==> src/rtl/ordenador_pkg.sv <==
// rtl/ordenador_pkg.sv - FSM state encoding and comparator result bit positions for ordenador_burbuja
package ordenador_pkg;

    typedef enum logic [1:0] {
        IDLE = 2'd0,
        SORT = 2'd1,
        FIN  = 2'd2
    } state_t;

    localparam int CMP_GT = 2;
    localparam int CMP_EQ = 1;
    localparam int CMP_LT = 0;

endpackage

==> src/rtl/comparador_nbits.sv <==
// rtl/comparador_nbits.sv - unsigned WIDTH-bit comparator with one-hot greater/equal/less result
module comparador_nbits
    import ordenador_pkg::*;
#(
    parameter int WIDTH = 4
) (
    input  logic [WIDTH-1:0] a,
    input  logic [WIDTH-1:0] b,
    output logic [2:0]       result
);

    always_comb begin
        result         = '0;
        result[CMP_GT] = (a > b);
        result[CMP_EQ] = (a == b);
        result[CMP_LT] = (a < b);
    end

endmodule

==> src/rtl/ordenador_burbuja.sv <==
// rtl/ordenador_burbuja.sv - sequential bubble sorter, one compare per cycle via a shared comparator
// Optional early exit on a swap-free pass: define ORDENADOR_EARLY_EXIT_EN.
module ordenador_burbuja
    import ordenador_pkg::*;
#(
    parameter int WIDTH = 4,
    parameter int N     = 4,
    localparam int SWAP_W = $clog2(N * (N - 1) / 2 + 1)
) (
    input  logic                 clk,
    input  logic                 rst,
    input  logic                 start,
    input  logic [N*WIDTH-1:0]   data_in,
    output logic                 busy,
    output logic                 done,
    output logic [N*WIDTH-1:0]   data_out,
    output logic [SWAP_W-1:0]    swap_count
);

    localparam int IDX_W  = $clog2(N);
    localparam int PASS_W = $clog2(N);

    state_t            state;
    logic [WIDTH-1:0]  arr [N];
    logic [IDX_W-1:0]  idx;
    logic [PASS_W-1:0] pass;
    logic [SWAP_W-1:0] swap_cnt;
`ifdef ORDENADOR_EARLY_EXIT_EN
    logic              pass_swapped;
`endif

    logic [IDX_W-1:0]  idx_p1;
    logic [WIDTH-1:0]  elem_a;
    logic [WIDTH-1:0]  elem_b;
    logic [2:0]        cmp;
    logic              do_swap;
    logic              last_idx;
    logic              last_pass;
    logic              exit_now;

    assign idx_p1 = idx + IDX_W'(1);
    assign elem_a = arr[idx];
    assign elem_b = arr[idx_p1];

    comparador_nbits #(.WIDTH(WIDTH)) u_cmp (
        .a      (elem_a),
        .b      (elem_b),
        .result (cmp)
    );

    // Swap only on a clean "greater": ties stay put, which keeps the sort stable.
    assign do_swap   = cmp[CMP_GT] & ~(cmp[CMP_EQ] | cmp[CMP_LT]);
    assign last_idx  = (idx == IDX_W'(N - 2));
    assign last_pass = (pass == PASS_W'(N - 2));

    always_comb begin
`ifdef ORDENADOR_EARLY_EXIT_EN
        exit_now = last_pass || !(pass_swapped || do_swap);
`else
        exit_now = last_pass;
`endif
    end

    always_ff @(posedge clk or posedge rst) begin
        if (rst) begin
            state      <= IDLE;
            busy       <= 1'b0;
            done       <= 1'b0;
            data_out   <= '0;
            swap_count <= '0;
            idx        <= '0;
            pass       <= '0;
            swap_cnt   <= '0;
`ifdef ORDENADOR_EARLY_EXIT_EN
            pass_swapped <= 1'b0;
`endif
            for (int k = 0; k < N; k++) arr[k] <= '0;
        end else begin
            done <= 1'b0;
            case (state)
                IDLE: begin
                    if (start) begin
                        for (int k = 0; k < N; k++) arr[k] <= data_in[k*WIDTH +: WIDTH];
                        idx      <= '0;
                        pass     <= '0;
                        swap_cnt <= '0;
`ifdef ORDENADOR_EARLY_EXIT_EN
                        pass_swapped <= 1'b0;
`endif
                        busy     <= 1'b1;
                        state    <= SORT;
                    end
                end
                SORT: begin
                    if (do_swap) begin
                        arr[idx]    <= elem_b;
                        arr[idx_p1] <= elem_a;
                        swap_cnt    <= swap_cnt + SWAP_W'(1);
                    end
                    if (last_idx) begin
                        idx  <= '0;
                        pass <= pass + PASS_W'(1);
`ifdef ORDENADOR_EARLY_EXIT_EN
                        pass_swapped <= 1'b0;
`endif
                        if (exit_now) state <= FIN;
                    end else begin
                        idx <= idx_p1;
`ifdef ORDENADOR_EARLY_EXIT_EN
                        if (do_swap) pass_swapped <= 1'b1;
`endif
                    end
                end
                FIN: begin
                    for (int k = 0; k < N; k++) data_out[k*WIDTH +: WIDTH] <= arr[k];
                    swap_count <= swap_cnt;
                    done       <= 1'b1;
                    busy       <= 1'b0;
                    state      <= IDLE;
                end
                default: state <= IDLE;
            endcase
        end
    end

endmodule

==> config.mk <==
export PLATFORM = ihp-sg13g2
export DESIGN_NAME = ordenador_burbuja
export DESIGN_NICKNAME = d
export VERILOG_FILES = /design/src/rtl/ordenador_pkg.sv /design/src/rtl/comparador_nbits.sv /design/src/rtl/ordenador_burbuja.sv
export SDC_FILE = /design/constraint.sdc
export NUM_CORES = 1
export LEC_CHECK = 0
export BUFFER_PORTS_ARGS = -buffer_cell sg13g2_buf_2
export CAP_MARGIN = 20
export CORE_ASPECT_RATIO = 0.6
export CORE_UTILIZATION = 60
export DETAILED_ROUTE_END_ITERATION = 12
export PLACE_DENSITY = 0.85
export SLEW_MARGIN = 30
export SYNTH_ARGS = -nofsm -noshare
export SYNTH_HDL_FRONTEND = slang
export SYNTH_SLANG_ARGS = --single-unit
==> constraint.sdc <==
create_clock -name clk -period 2.37 [get_ports clk]
set_input_delay 0.474 -clock clk [delete_from_list [all_inputs] [get_ports clk]]
set_output_delay 0.474 -clock clk [all_outputs]
set_load 0.005 [all_outputs]
==> results.sh, run 1 <==
export IMPL_viasPerCell=6.90
export IMPL_synthesis_nets=293
export IMPL_clock_root_buffer="buf_4"
export IMPL_die_h_um=103
export IMPL_setup_viol=0
export IMPL_vias=2317
export IMPL_finalSetupTns_ns=0
export IMPL_clock_latency_ns=0.23
export IMPL_cts_setup_buffers=0
export IMPL_cap_violations=0
export IMPL_cts_sinks=46
export IMPL_hold_viol_final=0
export IMPL_fin_hold_ws_ns=0.286
export IMPL_core_area_um2=7250
export IMPL_cts_buffers=9
export IMPL_ys_warn_count=1
export IMPL_start_util=0.635
export IMPL_rsz0062_at_grt="no"
export IMPL_cp_max_fo=8
export IMPL_htree_levels=3
export IMPL_reg2reg_depth=10
export IMPL_hold_end="data_out[6]"
export IMPL_hold_start="data_out[6]"
export IMPL_place_congestion=0.545
export IMPL_drt_first_pass_iters=4
export IMPL_drv_slew=0
export IMPL_relSlewSlack=0.862
export IMPL_fp_row_count=17
export IMPL_drv_fanout=0
export IMPL_setup_ws_ns=0.372
export IMPL_port_buffers=39
export IMPL_arrival_ns=2.11
export IMPL_r2r_start="idx[0]"
export IMPL_ys_ff_latch=46
export IMPL_drtIter0Drc=231
export IMPL_whs_path_depth=2
export IMPL_fin_crit_sh=0.843
export IMPL_dpl_hpwl_um=7250
export IMPL_drc=0
export IMPL_tritoncts="built"
export IMPL_postSynthAreaPerCell_um2=16.8
export IMPL_fin_nets=355
export IMPL_clockBufferDepth=2
export IMPL_cp_data_required_time_ns=2.48
export IMPL_diodes=0
export IMPL_tap_cells=0
export IMPL_ant_nets=0
export IMPL_ir_drop_mv=5.57
export IMPL_ys_types=29
export IMPL_dieArea_um2=15200
export IMPL_post_route_min_period_ns=2.00
export IMPL_ys_seq_area_frac=0.490
export IMPL_track_usage=0.0878
export IMPL_synth_area_um2=4600
export IMPL_hold_path_class="reg -> reg"
export IMPL_grt_pass1_wl_um=15000
export IMPL_max_freq_mhz=500
export IMPL_wl_per_cell_um=27.8
export IMPL_powerDensity_nw_per_um2=672
export IMPL_hold_buffers=0
export IMPL_critPathKind="reg -> reg"
export IMPL_tightest_slew_ns=0.347
export IMPL_gr_total_overflow=0
export IMPL_grt_max_degree=9
export IMPL_r2r_end="swap_cnt[2]"
export IMPL_synthCells=274
export IMPL_cts_resized=0
export IMPL_grt_pass1_vias=2320
export IMPL_endpoint_kind="flip-flop"
export IMPL_clkTransAtPathRegs_ns=0.05
export IMPL_r2r_setup_slack_ns=0.37
export IMPL_drive_gt1_frac=0.152
export IMPL_antenna_found_initial=0
export IMPL_final_core_util=0.701
export IMPL_ios=40
export IMPL_cp_start_kind="flip-flop"
export IMPL_totalWireLength_um=9340
export IMPL_place_ws_ns=0.457
export IMPL_status="finished, final reports clean"
export IMPL_die_w_um=148
export IMPL_syn_to_final_growth_pct=10.4
export IMPL_finalClockSkew_ns=0.00529
export IMPL_p_leak_nw=165
## Yosys cell counts (all sizes together)
cell | number | share of area
nand3 | 9 | 0.018
a221oi | 7 | 0.022
and2 | 3 | 0.0059
or4 | 3 | 0.0095
nand2 | 14 | 0.022
nand3b | 4 | 0.011
and4 | 2 | 0.0063
nor3 | 2 | 0.0039
or3 | 1 | 0.0028
nor2b | 12 | 0.024
mux2 | 18 | 0.071
nand2b | 5 | 0.0099
a21oi | 13 | 0.026
a21o | 6 | 0.017
buf | 19 | 0.052
nor2 | 16 | 0.025
a22oi | 20 | 0.047
o21ai | 45 | 0.089
or2 | 8 | 0.016
nand4 | 5 | 0.012
dfrbpq | 46 | 0.49
nor4 | 1 | 0.0024
inv | 15 | 0.019
## per-layer routing
metal   part of all wire  routed length, um  GRT usage  vias to the layer above
Metal1                 -                  -          -                     1142
Metal2              0.44               4140      0.194                     1058
Metal3              0.49               4600      0.158                       97
Metal4             0.048                451   0.000301                       20
Metal5             0.017                158    0.00165                        -
## sequential cells by signal (all words and copies together) (netlist names)
name and count:
data_out 16, swap_count 3, swap_cnt 3, pass 2
busy 1, idx 2, state 2, arr 16
done 1
## critical path: stages, from the launching register on
cell and delay (ns):
dfrbpq_1 0.23, buf_1 0.16, buf_1 0.18, nor2_1 0.08, a221oi_1 0.17, a21o_1 0.12
o21ai_1 0.05, a221oi_1 0.32, or2_1 0.24, buf_1 0.19, a21o_1 0.15
## how the worst max path moves through the flow
stage	startpoint	endpoint	cells after the start
final	idx[0]	swap_cnt[2]	10
after global routing	idx[0]	swap_cnt[2]	10
after CTS	idx[0]	swap_cnt[2]	10
after detailed placement	idx[0]	swap_cnt[2]	10
after global placement	idx[0]	swap_cnt[2]	10
after floorplan	rst	arr[0]	1
## cells by family after synthesis
| logic type | share of synthesized area |
|---|---|
| buf+inv | 0.0706 |
| mux | 0.0710 |
| compound gates | 0.200 |
| simple gates | 0.169 |
| flops | 0.490 |
## where the power goes
part           total (mW)  switching, mW  internal (mW)
clock               0.309          0.167          0.142
combinational        1.44          0.857          0.582
sequential           1.67          0.193           1.48
## cell usage in the layout (no fill, tap or decap)
cell,instances
a221oi_1,7
buf_4,9
nand2_1,14
nor2b_2,1
nor4_1,1
inv_2,2
buf_1,31
or2_1,8
and2_1,3
or3_1,1
or4_1,3
nor3_1,2
a21oi_1,13
dfrbpq_1,46
and4_1,2
o21ai_1,45
mux2_1,18
nand2b_1,5
nor2b_1,11
nand3_1,9
a21o_1,6
nand3b_1,4
nand4_1,5
a22oi_1,20
buf_2,39
inv_1,15
nor2_1,16
## stage by stage
stage	cell area, um^2	std cells	power, mW
2_1_floorplan	4600	274	2.82
3_3_place_gp	4940	325	3.04
3_5_place_dp	4940	325	3.08
4_1_cts	5080	336	3.39
5_1_grt	5080	336	3.64
6_report	5080	336	3.42
## layout make-up
type                    instances  area, um^2
inverters                      15        85.3
clock buffers                   9         131
multi-input cells             194        2020
flip-flops and latches         46        2250
clock inverters                 2        10.9
fillers                       338        2160
repair buffers                 70         579
(Power assumes the default switching activity.)
==> run 2: changes to the inputs <==
--- a/config.mk
+++ b/config.mk
@@ -8,9 +8,9 @@
 export BUFFER_PORTS_ARGS = -buffer_cell sg13g2_buf_2
 export CAP_MARGIN = 20
 export CORE_ASPECT_RATIO = 0.6
-export CORE_UTILIZATION = 60
+export CORE_UTILIZATION = 52
 export DETAILED_ROUTE_END_ITERATION = 12
-export PLACE_DENSITY = 0.85
+export PLACE_DENSITY = 0.78
 export SLEW_MARGIN = 30
 export SYNTH_ARGS = -nofsm -noshare
 export SYNTH_HDL_FRONTEND = slang
==> constraint.sdc (replaced) <==
create_clock -name clk -period 1.78 [get_ports clk]
set_input_delay 0.356 -clock clk [delete_from_list [all_inputs] [get_ports clk]]
set_output_delay 0.356 -clock clk [all_outputs]
set_load 0.005 [all_outputs]
==> run 2 against run 1 <==
Net effect: sequential share of layout area shrank 0.42 points; flip-flop and latch count did not move; clock skew is 0.00066 ns higher; worst hold slack worse by 0.0038 ns; global-route usage shrank 0.79 points; count of clock-buffer cells in the layout unchanged; die area rose by 11%; via count fell by 3.8%; critical path depth unchanged; critical endpoint is now swap_cnt[1]; largest cell class unchanged.
==> results.sh, run 2 (synthesis results as in run 1) <==
export IMPL_status="finished, final reports clean"
export IMPL_top_regs="arr x16, data_out x16"
export IMPL_relSlewSlack=0.828
export IMPL_clock_latency_ns=0.23
export IMPL_powerDensity_nw_per_um2=897
export IMPL_dieArea_um2=16900
export IMPL_tritoncts="built"
export IMPL_max_freq_mhz=595
export IMPL_vias=2229
export IMPL_fin_total_pwr_mw=4.61
export IMPL_drv_fanout=0
export IMPL_ant_nets=0
export IMPL_die_w_um=156
export IMPL_viasPerCell=6.54
export IMPL_wl_per_cell_um=27.3
export IMPL_dpl_hpwl_um=7340
export IMPL_clockBufferDepth=2
export IMPL_tap_cells=0
export IMPL_place_congestion=0.538
export IMPL_drv_slew=0
export IMPL_totalWireLength_um=9310
export IMPL_p_leak_nw=217
export IMPL_ir_drop_mv=9.73
export IMPL_cts_buffers=9
export IMPL_cts_sinks=46
export IMPL_gr_total_overflow=0
export IMPL_grt_pass1_wl_um=14800
export IMPL_antenna_found_initial=0
export IMPL_clkTransAtPathRegs_ns=0.05
export IMPL_port_buffers=39
export IMPL_cp_data_required_time_ns=1.89
export IMPL_finalSetupTns_ns=0
export IMPL_post_route_min_period_ns=1.68
export IMPL_cp_max_fo=8
export IMPL_drc=0
export IMPL_fin_nets=360
export IMPL_track_usage=0.0799
export IMPL_die_h_um=108
export IMPL_ios=40
export IMPL_endpoint_kind="flip-flop"
export IMPL_critPathKind="reg -> reg"
export IMPL_setup_viol=0
export IMPL_final_cell_mix="buf_2, o21ai_1, dfrbpq_1"
export IMPL_drt_first_pass_iters=4
export IMPL_cp_start_kind="flip-flop"
export IMPL_syn_to_final_growth_pct=11.6
export IMPL_tightest_slew_ns=0.431
export IMPL_rsz0062_at_grt="no"
export IMPL_grt_max_degree=9
export IMPL_fp_row_count=18
export IMPL_start_util=0.559
export IMPL_finalClockSkew_ns=0.00595
export IMPL_diodes=0
export IMPL_hold_path_class="reg -> reg"
export IMPL_dpl_cell_area_um2=4990
export IMPL_core_area_um2=8230
export IMPL_stdcell_area_um2=5140
export IMPL_hold_viol_final=0
export IMPL_drive_gt1_frac=0.176
export IMPL_grt_pass1_vias=2312
export IMPL_cap_violations=0
export IMPL_drtIter0Drc=244
export IMPL_cts_setup_buffers=0
export IMPL_fin_crit_sh=0.944
export IMPL_clock_root_buffer="buf_4"
export IMPL_arrival_ns=1.79
export IMPL_htree_levels=3
export IMPL_layout_commonest_cell="buf_2"
run 2: worst max-delay path, stage by stage, from the launching register on:
cell and delay [ns]:
dfrbpq_2 0.24, buf_2 0.13, buf_2 0.13, or4_1 0.10, nand4_1 0.19, nor4_1 0.19, a221oi_1 0.09, buf_2 0.13
buf_1 0.13, nand3b_1 0.12, o21ai_1 0.10
run 2: stage by stage:
step / setup WS (ns) / instances / util / hold WS, ns
finish: 0.100 / 341 / 0.624 / 0.282
global route: 0.00599 / 341 / 0.624 / 0.307
global placement: 0.189 / 330 / 0.606 / 0.273
detailed placement: 0.0931 / 330 / 0.606 / 0.277
floorplan: 0.413 / 274 / - / 0.270
CTS: 0.0663 / 341 / 0.623 / 0.289
run 2: repair_timing:
| item | 4_1_cts | 5_1_grt |
|---|---|---|
| hold buffers | 0 | 0 |
| endpoints found under the setup margin | 0 | 18 |
| resized for setup | 0 | 3 |
run 2: area by class of cell:
| class | instances | area [um^2] |
|---|---|---|
| clock buffer | 9 | 131 |
| sequential | 46 | 2260 |
| multi-input combinational | 194 | 2020 |
| timing repair buffer | 75 | 630 |
| inverter | 15 | 85.3 |
| fill | 440 | 3090 |
| clock inverter | 2 | 10.9 |
run 2: where the power goes:
| group | internal (mW) | total, mW | switching (mW) |
|---|---|---|---|
| logic | 0.828 | 1.97 | 1.14 |
| registers | 1.97 | 2.23 | 0.259 |
| clock network | 0.189 | 0.409 | 0.220 |
| total | 2.98 | 4.61 | 1.62 |
run 2: metal layers:
metal	global-route usage	wire length [um]	up-vias	part of all wire
Metal1	-	-	1157	-
Metal2	0.176	4000	1003	0.43
Metal3	0.145	4880	61	0.52
Metal4	0.000569	336	8	0.036
Metal5	0.00149	87	-	0.0093
run 2: final timing paths:
| kind | slack (ns) | start | end | cells after the start |
|---|---|---|---|---|
| worst max register to register | 0.10 | idx[0] | swap_cnt[1] | 10 |
| min in group asynchronous | 0.47 | rst | data_out[4] | 2 |
| worst max-delay path | 0.10 | idx[0] | swap_cnt[1] | 10 |
| worst min-delay path | 0.28 | data_out[14] | data_out[14] | 2 |
| max in group asynchronous | 0.94 | rst | data_out[11] | 4 |
| worst min register to register | 0.28 | data_out[14] | data_out[14] | 2 |
==> run 3: changes to the inputs <==
--- a/config.mk
+++ b/config.mk
@@ -14,4 +14,5 @@
 export SLEW_MARGIN = 30
 export SYNTH_ARGS = -nofsm -noshare
 export SYNTH_HDL_FRONTEND = slang
+export SYNTH_HIERARCHICAL = 1
 export SYNTH_SLANG_ARGS = --single-unit
==> run 3 against run 2 <==
Net effect: core utilization grew 2.0 points; setup slack lost 0.070 ns; area after synthesis shrank 0.99%; non-clock buffer count grew 1; global-route usage shrank 0.39 points; count of clock-buffer cells in the layout is the same; critical path type unchanged; largest cell class unchanged.
==> results.sh, run 3 <==
export IMPL_drt_first_pass_iters=4
export IMPL_grtUsagemetal3=0.132
export IMPL_relSlewSlack=0.858
export IMPL_drtIter0Drc=188
export IMPL_clockBufferDepth=2
export IMPL_core_area_um2=8200
export IMPL_grt_pass1_wl_um=14100
export IMPL_hold_path_class="reg -> reg"
export IMPL_htree_levels=3
export IMPL_synth_top_area_frac=0.494
export IMPL_fp_row_count=18
export IMPL_synthFlopType="dfrbpq_1"
export IMPL_grt_busiest_layer="Metal2"
export IMPL_setup_ws_ns=0.0297
export IMPL_place_congestion=0.481
export IMPL_setup_viol=0
export IMPL_drv_slew=0
export IMPL_clock_latency_ns=0.22
export IMPL_ant_nets=0
export IMPL_track_usage=0.0761
export IMPL_ys_types=29
export IMPL_metal4_usage=0
export IMPL_die_h_um=108
export IMPL_tap_cells=0
export IMPL_arrival_ns=1.84
export IMPL_vias=2159
export IMPL_viasPerCell=6.46
export IMPL_fin_crit_sh=0.983
export IMPL_crit_family="simple AND/OR/NAND/NOR gates"
export IMPL_path_cells="buf_8 -> mux4_1 -> xor2_1 -> nor4_2 -> nand2b_2 -> nor3_2 -> buf_2 -> o21ai_1 -> a22oi_1"
export IMPL_ys_warn_count=4
export IMPL_totalWireLength_um=9400
export IMPL_hold_viol_final=0
export IMPL_gr_total_overflow=0
export IMPL_wl_per_cell_um=28.1
export IMPL_critPathKind="reg -> reg"
export IMPL_ys_ff_latch=46
export IMPL_tritoncts="built"
export IMPL_drc=0
export IMPL_drive_gt1_frac=0.210
export IMPL_n_fill_cell=430
export IMPL_yosysMostFrequentCell="dfrbpq_1"
export IMPL_synth_top_area_cell="dfrbpq_1"
export IMPL_status="finished, final reports clean"
export IMPL_synth_area_leaders="dfrbpq_1, o21ai_1, mux4_1"
export IMPL_synthTopCellsByCount="dfrbpq_1, o21ai_1, nand2_1"
export IMPL_diodes=0
export IMPL_postSynthAreaPerCell_um2=17.5
export IMPL_tightest_slew_ns=0.356
export IMPL_ys_seq_area_frac=0.494
export IMPL_path_buf_inv=2
export IMPL_cts_sinks=46
export IMPL_place_ws_ns=-0.0388
export IMPL_endpoint_kind="flip-flop"
export IMPL_max_stage_delay_ns=0.29
export IMPL_max_freq_mhz=571
export IMPL_cp_max_fo=7
export IMPL_hold_buffers=0
export IMPL_finalClockSkew_ns=0.00498
export IMPL_start_util=0.556
export IMPL_dpl_hpwl_um=7280
export IMPL_clock_root_buffer="buf_4"
export IMPL_grt_max_degree=9
export IMPL_synth_area_um2=4560
export IMPL_clkTransAtPathRegs_ns=0.05
export IMPL_regArea_um2=2260
export IMPL_synthCells=261
export IMPL_die_w_um=156
export IMPL_multi_input_area_um2=2060
export IMPL_cap_violations=0
export IMPL_cp_data_required_time_ns=1.87
export IMPL_synthesis_nets=280
export IMPL_drv_fanout=0
export IMPL_syn_to_final_growth_pct=15.8
export IMPL_cts_buffers=9
export IMPL_top_regs="arr x16, data_out x16"
export IMPL_grtUsagemetal2=0.178
export IMPL_cp_start_kind="flip-flop"
export IMPL_post_route_min_period_ns=1.75
export IMPL_port_buffers=39
export IMPL_grt_pass1_vias=2202
export IMPL_final_cell_mix="dfrbpq_1, buf_2, o21ai_1"
export IMPL_r2r_setup_slack_ns=0.03
export IMPL_antenna_found_initial=0
export IMPL_worst_path_max_delay_cell="mux4_1"
export IMPL_ios=40
export IMPL_dieArea_um2=16800
export IMPL_fin_nets=353
==> run 3: cell types whose count changed after synthesis, sizes merged, moves of 6 or more <==
cell | previous run | this run
nand3 | 9 | 1
o21ai | 45 | 34
mux4 | 0 | 8
nor2 | 16 | 9
inv | 15 | 26
a22oi | 20 | 14
nand2 | 14 | 28
==> run 3: cell type report <==
class,count,area share
flip-flops and latches,46,0.428
multi-input cells,175,0.390
repair buffers,76,0.128
inverters,26,0.0268
clock buffers,9,0.0248
clock inverters,2,0.00206
==> run 3: cells by family (layout without fill, tap and decap cells) <==
kind of cell,Yosys count,after routing,synth area share
AOI/OAI and AO/OA,78,78,0.175
and+or+nand+nor,72,72,0.136
DFF,46,46,0.494
buffers and inverters,40,113,0.0613
muxes,23,23,0.127
xor gates and xnor gates,2,2,0.00637
==> run 3: routing by layer <==
metal	part of all wire	up-vias	wire length, um
Metal2	0.50	1002	4710
Metal5	0	-	0
Metal3	0.48	47	4480
Metal4	0.023	0	212
Metal1	-	1110	-
==> run 3: worst register-to-register path: cells and delay by family (launching register included) <==
family                 cells  stage delay [ns]
multiplexers               1             0.29
flip-flops                 1             0.27
buffers and inverters      2             0.21
XOR/XNOR                   1             0.13
AO/OA/AOI/OAI              2             0.35
AND/OR/NAND/NOR            3             0.36
==> run 3: worst paths after layout <==
check | startpoint | end | depth (start not counted)
setup / recovery | idx[0] | arr[5] | 9
hold / removal | data_out[6] | data_out[6] | 2
setup reg to reg | idx[0] | arr[5] | 9
hold reg to reg | data_out[6] | data_out[6] | 2
max in group asynchronous | rst | swap_cnt[2] | 4
min in group asynchronous | rst | swap_count[2] | 2
==> run 3: through the flow <==
step | hold slack, ns | utilization | instance area, um^2 | cells | TNS, ns
after global placement | 0.271 | 0.610 | 5000 | 316 | 0
after floorplan | 0.270 | - | 4590 | 261 | 0
final | 0.286 | 0.644 | 5280 | 334 | 0
after global routing | 0.304 | 0.644 | 5280 | 334 | -0.541
after CTS | 0.288 | 0.627 | 5140 | 327 | 0
after detailed placement | 0.276 | 0.610 | 5000 | 316 | -0.243
==> run 3: timing repair <==
item / in CTS / in global routing
resized for setup: 2 / 14
setup buffers: 0 / 7
setup endpoints to repair: 13 / 19
gates cloned: 0 / 0
hold endpoints to repair: 0 / 0
pin swaps: 1 / 13
Power of run 3 is not shown: default switching activity piles up to over one toggle a cycle in this logic, so the estimate is an artifact.
